### src/rtl/wb_pwm_fader_if.sv
// Wishbone classic bus bundle between a bus master and the wb_pwm_fader register slave.
interface wb_pwm_fader_if #(
  parameter int ADDR_W = 4
);
  logic              wb_cyc_i;
  logic              wb_stb_i;
  logic              wb_we_i;
  logic [ADDR_W-1:0] wb_adr_i;
  logic [31:0]       wb_dat_i;
  logic [31:0]       wb_dat_o;
  logic              wb_ack_o;

  modport slave (
    input  wb_cyc_i, wb_stb_i, wb_we_i, wb_adr_i, wb_dat_i,
    output wb_dat_o, wb_ack_o
  );

  modport master (
    output wb_cyc_i, wb_stb_i, wb_we_i, wb_adr_i, wb_dat_i,
    input  wb_dat_o, wb_ack_o
  );
endinterface

### src/rtl/wb_pwm_fader.sv
// Wishbone classic slave driving CHANNELS PWM outputs whose duty fades toward a programmed target.
// Define WB_PWM_FADER_READBACK_EN to make registers readable; otherwise every read returns 0.
module wb_pwm_fader #(
  parameter int CHANNELS = 3,
  parameter int WIDTH    = 8,
  parameter int ADDR_W   = 4
) (
  input  logic                clk,
  input  logic                rst,
  wb_pwm_fader_if.slave       wb,
  output logic [CHANNELS-1:0] pwm_o
);
  // Counter runs 0..2^WIDTH-2 so that a duty of all-ones stays high for the whole period.
  localparam logic [WIDTH-1:0] CNT_LAST = {{(WIDTH-1){1'b1}}, 1'b0};

  logic [1:0]          ctrl_q, ctrl_d;
  logic [15:0]         prescale_q, prescale_d;
  logic [15:0]         fade_cnt_q, fade_cnt_d;
  logic [WIDTH-1:0]    cnt_q, cnt_d;
  logic [WIDTH-1:0]    target_q [CHANNELS];
  logic [WIDTH-1:0]    target_d [CHANNELS];
  logic [WIDTH-1:0]    duty_q [CHANNELS];
  logic [WIDTH-1:0]    duty_d [CHANNELS];
  logic [CHANNELS-1:0] pwm_q, pwm_d;
  logic                ack_q, ack_d;
  logic [31:0]         dat_q, dat_d;
  logic [31:0]         rdata;

  logic req, wr, en, bypass, period_end, fade_tick;
  logic unused_dat;

  assign req        = wb.wb_cyc_i && wb.wb_stb_i && !ack_q;
  assign wr         = req && wb.wb_we_i;
  assign en         = ctrl_q[0];
  assign bypass     = ctrl_q[1];
  assign period_end = en && (cnt_q == CNT_LAST);
  assign fade_tick  = period_end && (bypass || (fade_cnt_q == prescale_q));
  assign unused_dat = ^wb.wb_dat_i[31:16];

  always_comb begin
    ctrl_d     = ctrl_q;
    prescale_d = prescale_q;
    target_d   = target_q;
    duty_d     = duty_q;
    pwm_d      = '0;
    cnt_d      = (!en || period_end) ? '0 : cnt_q + 1'b1;

    if (!en)
      fade_cnt_d = '0;
    else if (period_end)
      fade_cnt_d = fade_tick ? 16'd0 : fade_cnt_q + 16'd1;
    else
      fade_cnt_d = fade_cnt_q;

    // Duty only moves on the period-end cycle and always uses the pre-write target.
    for (int ch = 0; ch < CHANNELS; ch++) begin
      if (fade_tick) begin
        if (bypass)
          duty_d[ch] = target_q[ch];
        else if (duty_q[ch] < target_q[ch])
          duty_d[ch] = duty_q[ch] + 1'b1;
        else if (duty_q[ch] > target_q[ch])
          duty_d[ch] = duty_q[ch] - 1'b1;
      end
      pwm_d[ch] = en && (cnt_q < duty_q[ch]);
    end

    if (wr) begin
      if (wb.wb_adr_i == ADDR_W'(0))
        ctrl_d = wb.wb_dat_i[1:0];
      if (wb.wb_adr_i == ADDR_W'(1)) begin
        prescale_d = wb.wb_dat_i[15:0];
        fade_cnt_d = '0;
      end
      for (int ch = 0; ch < CHANNELS; ch++)
        if (wb.wb_adr_i == ADDR_W'(2 + ch))
          target_d[ch] = wb.wb_dat_i[WIDTH-1:0];
    end
  end

  always_comb begin
    rdata = '0;
`ifdef WB_PWM_FADER_READBACK_EN
    if (wb.wb_adr_i == ADDR_W'(0))
      rdata = {30'd0, ctrl_q};
    if (wb.wb_adr_i == ADDR_W'(1))
      rdata = {16'd0, prescale_q};
    for (int ch = 0; ch < CHANNELS; ch++) begin
      if (wb.wb_adr_i == ADDR_W'(2 + ch))
        rdata = 32'(target_q[ch]);
      if (wb.wb_adr_i == ADDR_W'(2 + CHANNELS + ch))
        rdata = 32'(duty_q[ch]);
    end
`endif
  end

  always_comb begin
    ack_d = req;
    dat_d = (req && !wb.wb_we_i) ? rdata : 32'd0;
  end

  always_ff @(posedge clk) begin
    if (rst) begin
      ctrl_q     <= '0;
      prescale_q <= '0;
      fade_cnt_q <= '0;
      cnt_q      <= '0;
      pwm_q      <= '0;
      ack_q      <= 1'b0;
      dat_q      <= '0;
      for (int ch = 0; ch < CHANNELS; ch++) begin
        target_q[ch] <= '0;
        duty_q[ch]   <= '0;
      end
    end else begin
      ctrl_q     <= ctrl_d;
      prescale_q <= prescale_d;
      fade_cnt_q <= fade_cnt_d;
      cnt_q      <= cnt_d;
      pwm_q      <= pwm_d;
      ack_q      <= ack_d;
      dat_q      <= dat_d;
      target_q   <= target_d;
      duty_q     <= duty_d;
    end
  end

  assign wb.wb_ack_o = ack_q;
  assign wb.wb_dat_o = dat_q;
  assign pwm_o       = pwm_q;
endmodule
### src/flat_wrapper.sv
// flat-port wrapper written by rule: the top's interface ports become plain ports
module wb_pwm_fader_flat 
#(
  parameter int CHANNELS = 3,
  parameter int WIDTH    = 8,
  parameter int ADDR_W   = 4
)
  (clk, rst, pwm_o, wb_wb_cyc_i, wb_wb_stb_i, wb_wb_we_i, wb_wb_adr_i, wb_wb_dat_i, wb_wb_dat_o, wb_wb_ack_o);
  wb_pwm_fader_if #(.ADDR_W(ADDR_W)) wb_i ();
  input  logic clk;
  input  logic rst;
  output logic [CHANNELS-1:0] pwm_o;
  input wire logic [$bits(wb_i.wb_cyc_i)-1:0] wb_wb_cyc_i;
  input wire logic [$bits(wb_i.wb_stb_i)-1:0] wb_wb_stb_i;
  input wire logic [$bits(wb_i.wb_we_i)-1:0] wb_wb_we_i;
  input wire logic [$bits(wb_i.wb_adr_i)-1:0] wb_wb_adr_i;
  input wire logic [$bits(wb_i.wb_dat_i)-1:0] wb_wb_dat_i;
  output wire logic [$bits(wb_i.wb_dat_o)-1:0] wb_wb_dat_o;
  output wire logic [$bits(wb_i.wb_ack_o)-1:0] wb_wb_ack_o;
  assign wb_i.wb_cyc_i = wb_wb_cyc_i;
  assign wb_i.wb_stb_i = wb_wb_stb_i;
  assign wb_i.wb_we_i = wb_wb_we_i;
  assign wb_i.wb_adr_i = wb_wb_adr_i;
  assign wb_i.wb_dat_i = wb_wb_dat_i;
  assign wb_wb_dat_o = wb_i.wb_dat_o;
  assign wb_wb_ack_o = wb_i.wb_ack_o;
  wb_pwm_fader #(.CHANNELS(CHANNELS), .WIDTH(WIDTH), .ADDR_W(ADDR_W)) u_core (.clk(clk), .rst(rst), .wb(wb_i), .pwm_o(pwm_o));
endmodule
### config.mk
export PLATFORM = ihp-sg13g2
export DESIGN_NAME = wb_pwm_fader_flat
export DESIGN_NICKNAME = d
export VERILOG_FILES = /design/src/rtl/wb_pwm_fader_if.sv /design/src/rtl/wb_pwm_fader.sv /design/src/flat_wrapper.sv
export SDC_FILE = /design/constraint.sdc
export NUM_CORES = 1
export LEC_CHECK = 0
export BUFFER_PORTS_ARGS = -buffer_cell sg13g2_buf_2
export CAP_MARGIN = 15
export CELL_PAD_IN_SITES_DETAIL_PLACEMENT = 1
export CELL_PAD_IN_SITES_GLOBAL_PLACEMENT = 2
export CORE_MARGIN = 20
export CORE_UTILIZATION = 38
export DETAILED_ROUTE_END_ITERATION = 8
export GPL_ROUTABILITY_DRIVEN = 0
export GPL_TIMING_DRIVEN = 0
export PLACE_DENSITY_LB_ADDON = 0.1
export SYNTH_ARGS = -nofsm -noshare
export SYNTH_HDL_FRONTEND = slang
export SYNTH_SLANG_ARGS = --single-unit
### constraint.sdc
create_clock -name clk -period 1.62 [get_ports clk]
set_input_delay 0.081 -clock clk [delete_from_list [all_inputs] [get_ports clk]]
set_output_delay 0.081 -clock clk [all_outputs]
set_load 0.05 [all_outputs]
# After elaboration in Yosys (flattened, before gate mapping)
# Cells that the tools add are included.
[totals] romBits=0 ramBits=0 inputBits=41 word_cells=74 n_memories=0 output_inout_bits=36 reg_bits=94 latch_bits=0
[classes] reduce_logical=25 n_mul=0 mux=14 shifts=0 div_mod_pow=0 eq_ne=6 bitwise=0 n_addsub=8 magnitude_cmp=9
[ops] operator="2-to-1 mux 16 bit" count=5
[ops] operator="2-to-1 mux 8 bit" count=9
[ops] operator="less-than comparator 8 bit" count=6
[ops] operator="adder 8 x 1 -> 8 bit (second input constant)" count=4
[ops] operator="> comparator 8 bit" count=3
[ops] operator="subtractor 8 x 1 -> 8 bit (second input constant)" count=3
[ops] operator="adder 16 x 1 -> 16 bit (second input constant)" count=1
[ops] operator="== test 16 bit" count=1
[ops] operator="AND reduction 2 bit" count=8
[ops] operator="nonzero test 3 bit" count=3
[ops] operator="== test 4 x 2 -> 1 bit (second input constant)" count=2
[ops] operator="== test 8 bit (second input constant)" count=1
[ops] operator="logical AND 1 bit" count=8
[ops] operator="== test 4 x 1 -> 1 bit (second input constant)" count=1
[ops] operator="== test 4 x 3 -> 1 bit (second input constant)" count=1
[ops] operator="zero test 4 bit" count=1
[ops] operator="zero test 1 bit" count=2
[ops] operator="logical OR 1 bit" count=2
[ops] operator="OR reduction 2 bit" count=1

# Depth between registers and ports, before layout
# Gate-level depths: netlist (run 1).
[depth] depth_word=8 depth_mapped=10 depth_no_buf=8

# Least setup slack after synthesis (run 1)
# Ideal clock, no wire load.
[synth_path] path_kind="reg-to-reg" startpoint="register u_core.fade_cnt_q[4]" endpoint="register u_core.duty_q[17] in the netlist's numbering" stages_incl_launch_ff=9 path_slack_ps=135 setup_time_ps=117 path_buffers=0 period_less_slack_ps=1485 required_ps=1503 arrival_ps=1368 cell_sequence="dfrbpq_1 > xor2_1 > nor4_2 > nand4_1 > a221oi_1 > nand2_2 > mux2_1 > o21ai_1 > and2_1"
[synth_via] elab_chain_cells=4
[synth_lines] element="from (decl)" line_no="wb_pwm_fader.sv:18" source="logic [15:0] fade_cnt_q, fade_cnt_d;"
[synth_lines] element="from (signal assigned)" line_no="wb_pwm_fader.sv:118" source="fade_cnt_q <= fade_cnt_d;"
[synth_lines] element="== test 16 bit" line_no="wb_pwm_fader.sv:37" source="assign fade_tick = period_end && (bypass || (fade_cnt_q == prescale_q));"
[synth_lines] element="logical OR 1 bit" line_no="wb_pwm_fader.sv:37"
[synth_lines] element="logical AND 1 bit" line_no="wb_pwm_fader.sv:37"
[synth_lines] element="AND reduction 2 bit (no line)"
[synth_lines] element="to (signal assigned)" line_no="wb_pwm_fader.sv:124" source="duty_q <= duty_d;"
[synth_lines] element="to (decl)" line_no="wb_pwm_fader.sv:22" source="logic [WIDTH-1:0] duty_q [CHANNELS];"
# Every way passes these cells.
# A chain may end at the register's enable or synchronous reset.

# Worst setup path in the final report (run 1)
[layout_path] startpoint="register u_core.fade_cnt_q[4]" endpoint="register u_core.duty_q[23] in the netlist's numbering"
# Same word-level chain as after synthesis.

==> results of run 1 <==
==> kinds of logic after synthesis <==
family,after synthesis
other,2
flip-flops,94
XOR/XNOR,58
AND/OR/NAND/NOR,359
AO/OA/AOI/OAI,137
multiplexers,37
buffers and inverters,132
==> critical path, cell delays in order (launching register included) <==
cell	delay [ns]
dfrbpq_2	0.21
xor2_1	0.11
nor4_2	0.15
nand4_1	0.14
buf_4	0.11
buf_8	0.08
a221oi_1	0.17
buf_2	0.15
nand2_1	0.07
mux2_1	0.13
o21ai_1	0.09
and2_1	0.12
==> through the flow <==
stage | hold slack (ns) | std cells | utilization (%)
after floorplan | 0.183 | 943 | -
after global placement | 0.255 | 970 | 43.0
after detailed placement | 0.257 | 1010 | 44.0
after CTS | 0.000364 | 1057 | 48.7
after global routing | 0.00828 | 1084 | 50.3
final | 0.0127 | 1084 | 50.3
==> report_power, final <==
| group | total (mW) | switching [mW] | internal [mW] |
|---|---|---|---|
| logic | 0.268 | 0.186 | 0.0822 |
| registers | 3.15 | 0.00308 | 3.15 |
| clock network | 2.23 | 0.747 | 1.48 |
| total | 5.65 | 0.936 | 4.72 |
==> final cells by class <==
type / instances / area [sq um]
fill: 2120 / 14800
multi-input combinational: 591 / 6230
sequential: 94 / 4660
timing repair buffer: 139 / 1510
tie: 126 / 914
clock buffer: 17 / 749
buffer: 76 / 648
inverter: 39 / 212
clock inverter: 2 / 10.9
==> sequential cells by signal, summed over array words and instances (netlist names) <==
register and count:
u_core.fade_cnt_q 16, u_core.wb.wb_ack_o 1, u_core.cnt_q 8, u_core.prescale_q 16, u_core.target_q 24, u_core.ctrl_q 2
u_core.pwm_o 3, u_core.duty_q 24
==> worst min-delay path by stage <==
stage,end,depth (start not counted),slack [ns],start
finish,u_core.target_q[19]$_SDFFE_PP0P_,3,0.01,wb_wb_dat_i[3]
CTS,u_core.target_q[1]$_SDFFE_PP0P_,3,0.0004,wb_wb_dat_i[1]
floorplan,u_core.wb.wb_ack_o$_SDFF_PP0_,2,0.18,wb_wb_stb_i
global placement,u_core.prescale_q[8]$_SDFFE_PP0P_,3,0.25,wb_wb_dat_i[8]
global route,u_core.prescale_q[2]$_SDFFE_PP0P_,3,0.008,wb_wb_dat_i[2]
detailed placement,u_core.prescale_q[11]$_SDFFE_PP0P_,3,0.26,wb_wb_dat_i[11]
==> timing repair <==
| action | 4_1_cts | 5_1_grt |
|---|---|---|
| hold buffers | 10 | 0 |
| pin swaps | 24 | 38 |
| endpoints found under the setup margin | 43 | 49 |
| endpoints found under the hold margin | 9 | 0 |
| gates resized for setup | 73 | 66 |
| setup buffers | 25 | 39 |
==> cell usage after synthesis, types with 2 or more instances <==
| cell | number |
|---|---|
| inv_1 | 39 |
| nand3_1 | 19 |
| or3_1 | 3 |
| or2_1 | 5 |
| nor2b_1 | 29 |
| a21oi_1 | 63 |
| and4_1 | 2 |
| buf_2 | 13 |
| nand4_1 | 11 |
| nor2_1 | 54 |
| nand2_2 | 4 |
| nand3b_1 | 5 |
| a221oi_1 | 12 |
| nor3_1 | 26 |
| a21o_1 | 6 |
| nand2_1 | 86 |
| and3_1 | 8 |
| nor2_2 | 2 |
| and2_1 | 33 |
| o21ai_1 | 33 |
| xor2_1 | 35 |
| xnor2_1 | 23 |
| nand2b_1 | 57 |
| nor4_2 | 5 |
| buf_1 | 77 |
| dfrbpq_1 | 94 |
| buf_4 | 3 |
| a22oi_1 | 22 |
| mux2_1 | 37 |
| nor4_1 | 9 |
==> layer usage <==
layer,vias up,share of wire (%)
Metal1,3189,-
Metal2,2803,54
Metal3,114,44
Metal4,0,2.1
Metal5,-,0
==> results.md, run 1 <==
- Die width: 215 um
- Setup TNS: -0.0224 ns
- Reg2reg end: u_core.duty_q[23]$_SDFFE_PP0P_
- Post-route design area: about 15000 sq um
- Clk sinks: 94
- Crit path from: u_core.fade_cnt_q[4]$_SDFF_PP0_
- Num tapcells: 0
- Pwr Density: 378 nW/um^2
- Normalized max-slew margin: around 85%
- CP startpoint kind: register
- Synth cell types: 34
- Arrival time worst endpoint: 1.82 ns
- Post-Syn Instances: 819
- Final antenna-violating net count: 0
- Final WS setup: -0.0170 ns
- Layout Nets: 1125
- GR Layer Usage Metal4: less than 1%
- Max Freq: 611 MHz
- Core box area: between 20000 and 30000 sq um
- WL Metal3: about 14 mm
- Worst hold path type: input port to register
- Simple-Gate Fraction of Synth Area: a little over a quarter
- Main combinational cell family by area after synthesis: simple AND/OR/NAND/NOR gates
- Worst-Margin Slew: ~0.38 ns
- Most frequent cells in the layout: buf_1, tiehi, nand2_1
- GRT Metal3 Usage: between 10% and 20%
- Power, Total: approximately 5.7 mW
- Routing usage on Metal2: between 20% and 30%
- DRC viols: 0
- CP Class: register to register
- Syn avg cell area: 14.2 sq um
- CTS Root Cell: buf_8
- Metal4 wire len: about 640 um
- CP endpoint: u_core.duty_q[23]$_SDFFE_PP0P_
- Worst VDD drop: about 0.017 V
- H-tree depth: 4
- Setup violators final: 3
- Input/output buffers: 27
- Grt ovf: 0
- Worst-path maximum fanout: 4
- Syn. warnings: 1
- Post-DP HPWL: between 20 and 25 mm
- I/O pin count: 77
- Largest net degree at the start of global routing: 17
- Max-fanout violation count: 1
- Largest area contributor in the netlist: dfrbpq_1
- DP Worst Slack: -0.528 ns
- Starting DRC count in detailed routing: between 200 and 250
- Site row count: 45
- Final slew viol count: 0
- Overall Global Routing Usage: around 9%
- Initial Utilization: between 30% and 40%
- Via count: between 6000 and 7000
- R2R depth: 11
- Total CTS buffers: 17
- TritonCTS clock tree: done
- Final wirelength: 30.5 mm
- Clk Latency, worst-skew pair: 0.30 ns
- Max-cap violations: 0
- Total iterations of the first detailed-routing run: 4
- Area after DPL: around 13000 sq um
- Static leakage: a little under 900 nW
- R2R Setup Slk: -0.02 ns
- WP data required: 1.80 ns
- Final min period: ~1.6 ns
- Multiplexer share of the synthesized area: about 5.8%
- Die ar.: 46200 sq um
- CP endpoint kind: register
- XOR/XNOR share of the synthesized area: about 7.2%
- Seq/Total Area, Yosys: 39.6%
- Clock slew at reported path FFs: 0.03 ns
- Hold Vio Cnt, Final: 0
- Area delta synth->final: 28.5%
- Number of global-route vias before repair: between 6000 and 7000
- Leading cell type in the layout, fill and taps excluded: buf_1
- Die height: 215 um
- DR vias/cell: 5.63
- Initial antenna violation count: 0
- Ratio of cells with drive above 1 in the final layout: between 10% and 20%
- First-pass GRT wire length: around 45 mm
- RSZ-0062 raised after global routing: yes
- Ys flop type: dfrbpq_1
- Violated checks: fanout limit, setup timing
- Mapped cell area: 11600 sq um
- Top cell type's share of synthesized area: approximately two fifths
- Fin Clk Skew: 0.00459 ns
- RR Startpoint: u_core.fade_cnt_q[4]$_SDFF_PP0_
- Diodes inserted: 0
- Complex-gate fraction of the synthesized area: between 10% and 20%
- CTS Buffer Depth: 2
- Status: complete, but fails checks
- WL per Instance: roughly 28 um
- Seq cells post-synth: 94
- Sum of routed wire segments on Metal2: around 16 mm
- Tcrit/Tclk final: 101%
- Grt peak-use layer: Metal2
- Top cells by area, synth: dfrbpq_1, mux2_1, nand2_1, a21oi_1, buf_1
No activity file was read; power rests on OpenSTA's default activity.
==> run 2, diff against run 1 <==
--- a/config.mk
+++ b/config.mk
@@ -14,6 +14,7 @@
 export DETAILED_ROUTE_END_ITERATION = 8
 export GPL_ROUTABILITY_DRIVEN = 0
 export GPL_TIMING_DRIVEN = 0
+export HOLD_SLACK_MARGIN = 0.05
 export PLACE_DENSITY_LB_ADDON = 0.1
 export SYNTH_ARGS = -nofsm -noshare
 export SYNTH_HDL_FRONTEND = slang
==> run 2 against run 1 <==
  * The run still ends with fanout limit, setup timing unresolved
  * Flip-flop and latch count stayed put
  * Cell area is 0.81% higher
  * Clock skew is 0.0012 ns lower
  * Hold slack better by 0.066 ns
  * Combinational power is 5% higher
  * Fmax is 0.24% higher
  * Non-clock buffer count is 6 higher
  * Sequential power hardly changed
  * Register-to-register slack hardly changed
  * Sequential share of layout area is 0.25 points lower
  * Largest cell class unchanged
  * Highest routed layer unchanged
==> results.md, run 2 (synthesis results as in run 1) <==
- Die ar.: around 46000 sq um
- Die height: ~210 um
- Max-cap violations: 0
- Starting DRC count in detailed routing: around 230
- CP startpoint kind: register
- H-tree depth: 4
- Status: complete, but fails checks
- Input/output buffers: 27
- Total iterations of the first detailed-routing run: 5
- CP Class: register to register
- Setup TNS: -0.0250 ns
- RR Startpoint: u_core.fade_cnt_q[4]$_SDFF_PP0_
- TritonCTS clock tree: done
- Reg2reg end: u_core.duty_q[23]$_SDFFE_PP0P_
- Via count: 6133
- Switch share: between 15 and 20%
- Max-fanout violation count: 1
- Worst VDD drop: between 0.015 and 0.02 V
- Diodes inserted: 0
- CTS Root Cell: buf_8
- Core box area: 29700 sq um
- Sequential fraction of design power: between 50 and 60%
- Clock slew at reported path FFs: around 0.03 ns
- Area delta synth->final: 29.5%
- Worst-Margin Slew: around 0.36 ns
- WL Metal3: approximately 14 mm
- Ratio of cells with drive above 1 in the final layout: 15.5%
- Site row count: 45
- I/O pin count: 77
- Pwr Density: around 380 nW/um^2
- Power, Total: ~5.7 mW
- HP Start: rst
- Setup violators final: 2
- Static leakage: ~890 nW
- Max Freq: ~610 MHz
- Clock share of power: 39.4%
- DRC viols: 0
- Final slew viol count: 0
- Worst-path maximum fanout: 4
- CTS Buffer Depth: 2
- Normalized max-slew margin: a little under nine tenths
- Tcrit/Tclk final: 101%
- Regs by FF count: u_core.duty_q x24, u_core.target_q x24
- Largest net degree at the start of global routing: 17
- R2R depth: 11
- Leading cell type in the layout, fill and taps excluded: buf_1
- RSZ-0062 raised after global routing: yes
- Total CTS buffers: 17
- First-pass GRT wire length: 45.7 mm
- R2R Setup Slk: -0.01 ns
- Grt ovf: 0
- Num tapcells: 0
- Final wirelength: between 30 and 40 mm
- NetSw: 0.938 mW
- Clk Latency, worst-skew pair: 0.30 ns
- Initial Utilization: roughly two fifths
- Number of global-route vias before repair: between 6000 and 7000
- DR vias/cell: 5.63
- Overall Global Routing Usage: between 8 and 9%
- Final min period: approximately 1.6 ns
- Die width: ~210 um
- Layout Nets: ~1100
- Sum of routed wire segments on Metal2: 16.6 mm
- Clk sinks: 94
- Endpoint with the worst hold slack: u_core.duty_q[22]$_SDFFE_PP0P_
- Worst Hold Depth: 4
- CP endpoint kind: register
- Post-route design area: ~15000 sq um
- Violated checks: fanout limit, setup timing
- Worst hold path type: input port to register
- Arrival time worst endpoint: 1.82 ns
- Int Power: between 4 and 5 mW
- Final WS setup: -0.0130 ns
- Post-DP HPWL: approximately 24 mm
- Final antenna-violating net count: 0
- Final Hold Slack: 0.0784 ns
- Hold Vio Cnt, Final: 0
- Most frequent cells in the layout: buf_1, tiehi, nand2_1
- WL per Instance: between 20 and 30 um
- Fin Clk Skew: approximately 0.0034 ns
- Metal4 wire len: 520 um
- Combinational group share of total power: 5.0%
- WP data required: between 1.5 and 2 ns
- Area after DPL: approximately 13000 sq um
- Initial antenna violation count: 0
run 2: changes by cell type in the layout (fill, tap and decap cells not counted), sizes merged:
cell and delta:
buf -2, dlygate4sd3 +8
run 2: through the flow:
stage               instances  util, %  setup WS [ns]
global route             1090     50.7         -0.115
detailed placement       1010     44.0         -0.528
floorplan                 943        -          0.135
finish                   1090     50.7        -0.0130
global placement          970     43.0         -0.460
CTS                      1065     49.2        -0.0143
run 2: repair_timing:
| item | CTS | global route |
|---|---|---|
| gates cloned | 0 | 0 |
| hold buffers | 18 | 0 |
| endpoints found under the setup margin | 43 | 49 |
| resized for setup | 73 | 66 |
| setup buffers | 25 | 37 |
| hold endpoints to repair | 34 | 0 |
| pin swaps | 24 | 35 |
run 2: per-layer routing:
layer   GRT usage, %  vias up  share of wire [%]
Metal2          22.2     2837                 54
Metal4        0.0193        0                1.7
Metal1             -     3206                  -
Metal5             0        -                  0
Metal3          14.1       90                 44
run 2: how the worst max path moves through the flow:
stage | start | to | slack (ns) | cells after the start
final | u_core.fade_cnt_q[4]$_SDFF_PP0_ | u_core.duty_q[23]$_SDFFE_PP0P_ | -0.01 | 11
after global routing | u_core.fade_cnt_q[11]$_SDFF_PP0_ | u_core.duty_q[6]$_SDFFE_PP0P_ | -0.12 | 11
after CTS | u_core.fade_cnt_q[7]$_SDFF_PP0_ | u_core.duty_q[5]$_SDFFE_PP0P_ | -0.01 | 11
after global placement | u_core.fade_cnt_q[3]$_SDFF_PP0_ | u_core.duty_q[17]$_SDFFE_PP0P_ | -0.46 | 8
after floorplan | u_core.fade_cnt_q[4]$_SDFF_PP0_ | u_core.duty_q[17]$_SDFFE_PP0P_ | 0.14 | 8
after detailed placement | u_core.cnt_q[1]$_SDFF_PP0_ | u_core.duty_q[4]$_SDFFE_PP0P_ | -0.53 | 11
run 2: cell type report:
cell class / count / area [sq um]
sequential: 94 / 4660
timing repair buffer: 146 / 1630
buffer: 75 / 646
inverter: 39 / 212
multi-input combinational: 591 / 6230
fill: 2102 / 14700
tie: 126 / 914
clock inverter: 2 / 10.9
clock buffer: 17 / 749
run 2: worst max-delay path, stage by stage, from the launching register on:
cell,delay (ns)
dfrbpq_2,0.21
xor2_1,0.11
nor4_2,0.15
nand4_1,0.14
buf_4,0.11
buf_8,0.08
a221oi_1,0.17
buf_2,0.15
nand2_1,0.07
mux2_1,0.13
o21ai_1,0.09
and2_1,0.11
run 2: power by group through the flow:
stage / combinational [mW] / sequential [mW] / clock [mW]
after floorplan: 0.161 / 3.18 / 0
after global placement: 0.219 / 3.18 / 0
after detailed placement: 0.228 / 3.18 / 0
after CTS: 0.264 / 3.15 / 2.27
after global routing: 0.306 / 3.15 / 2.35
final: 0.281 / 3.15 / 2.23
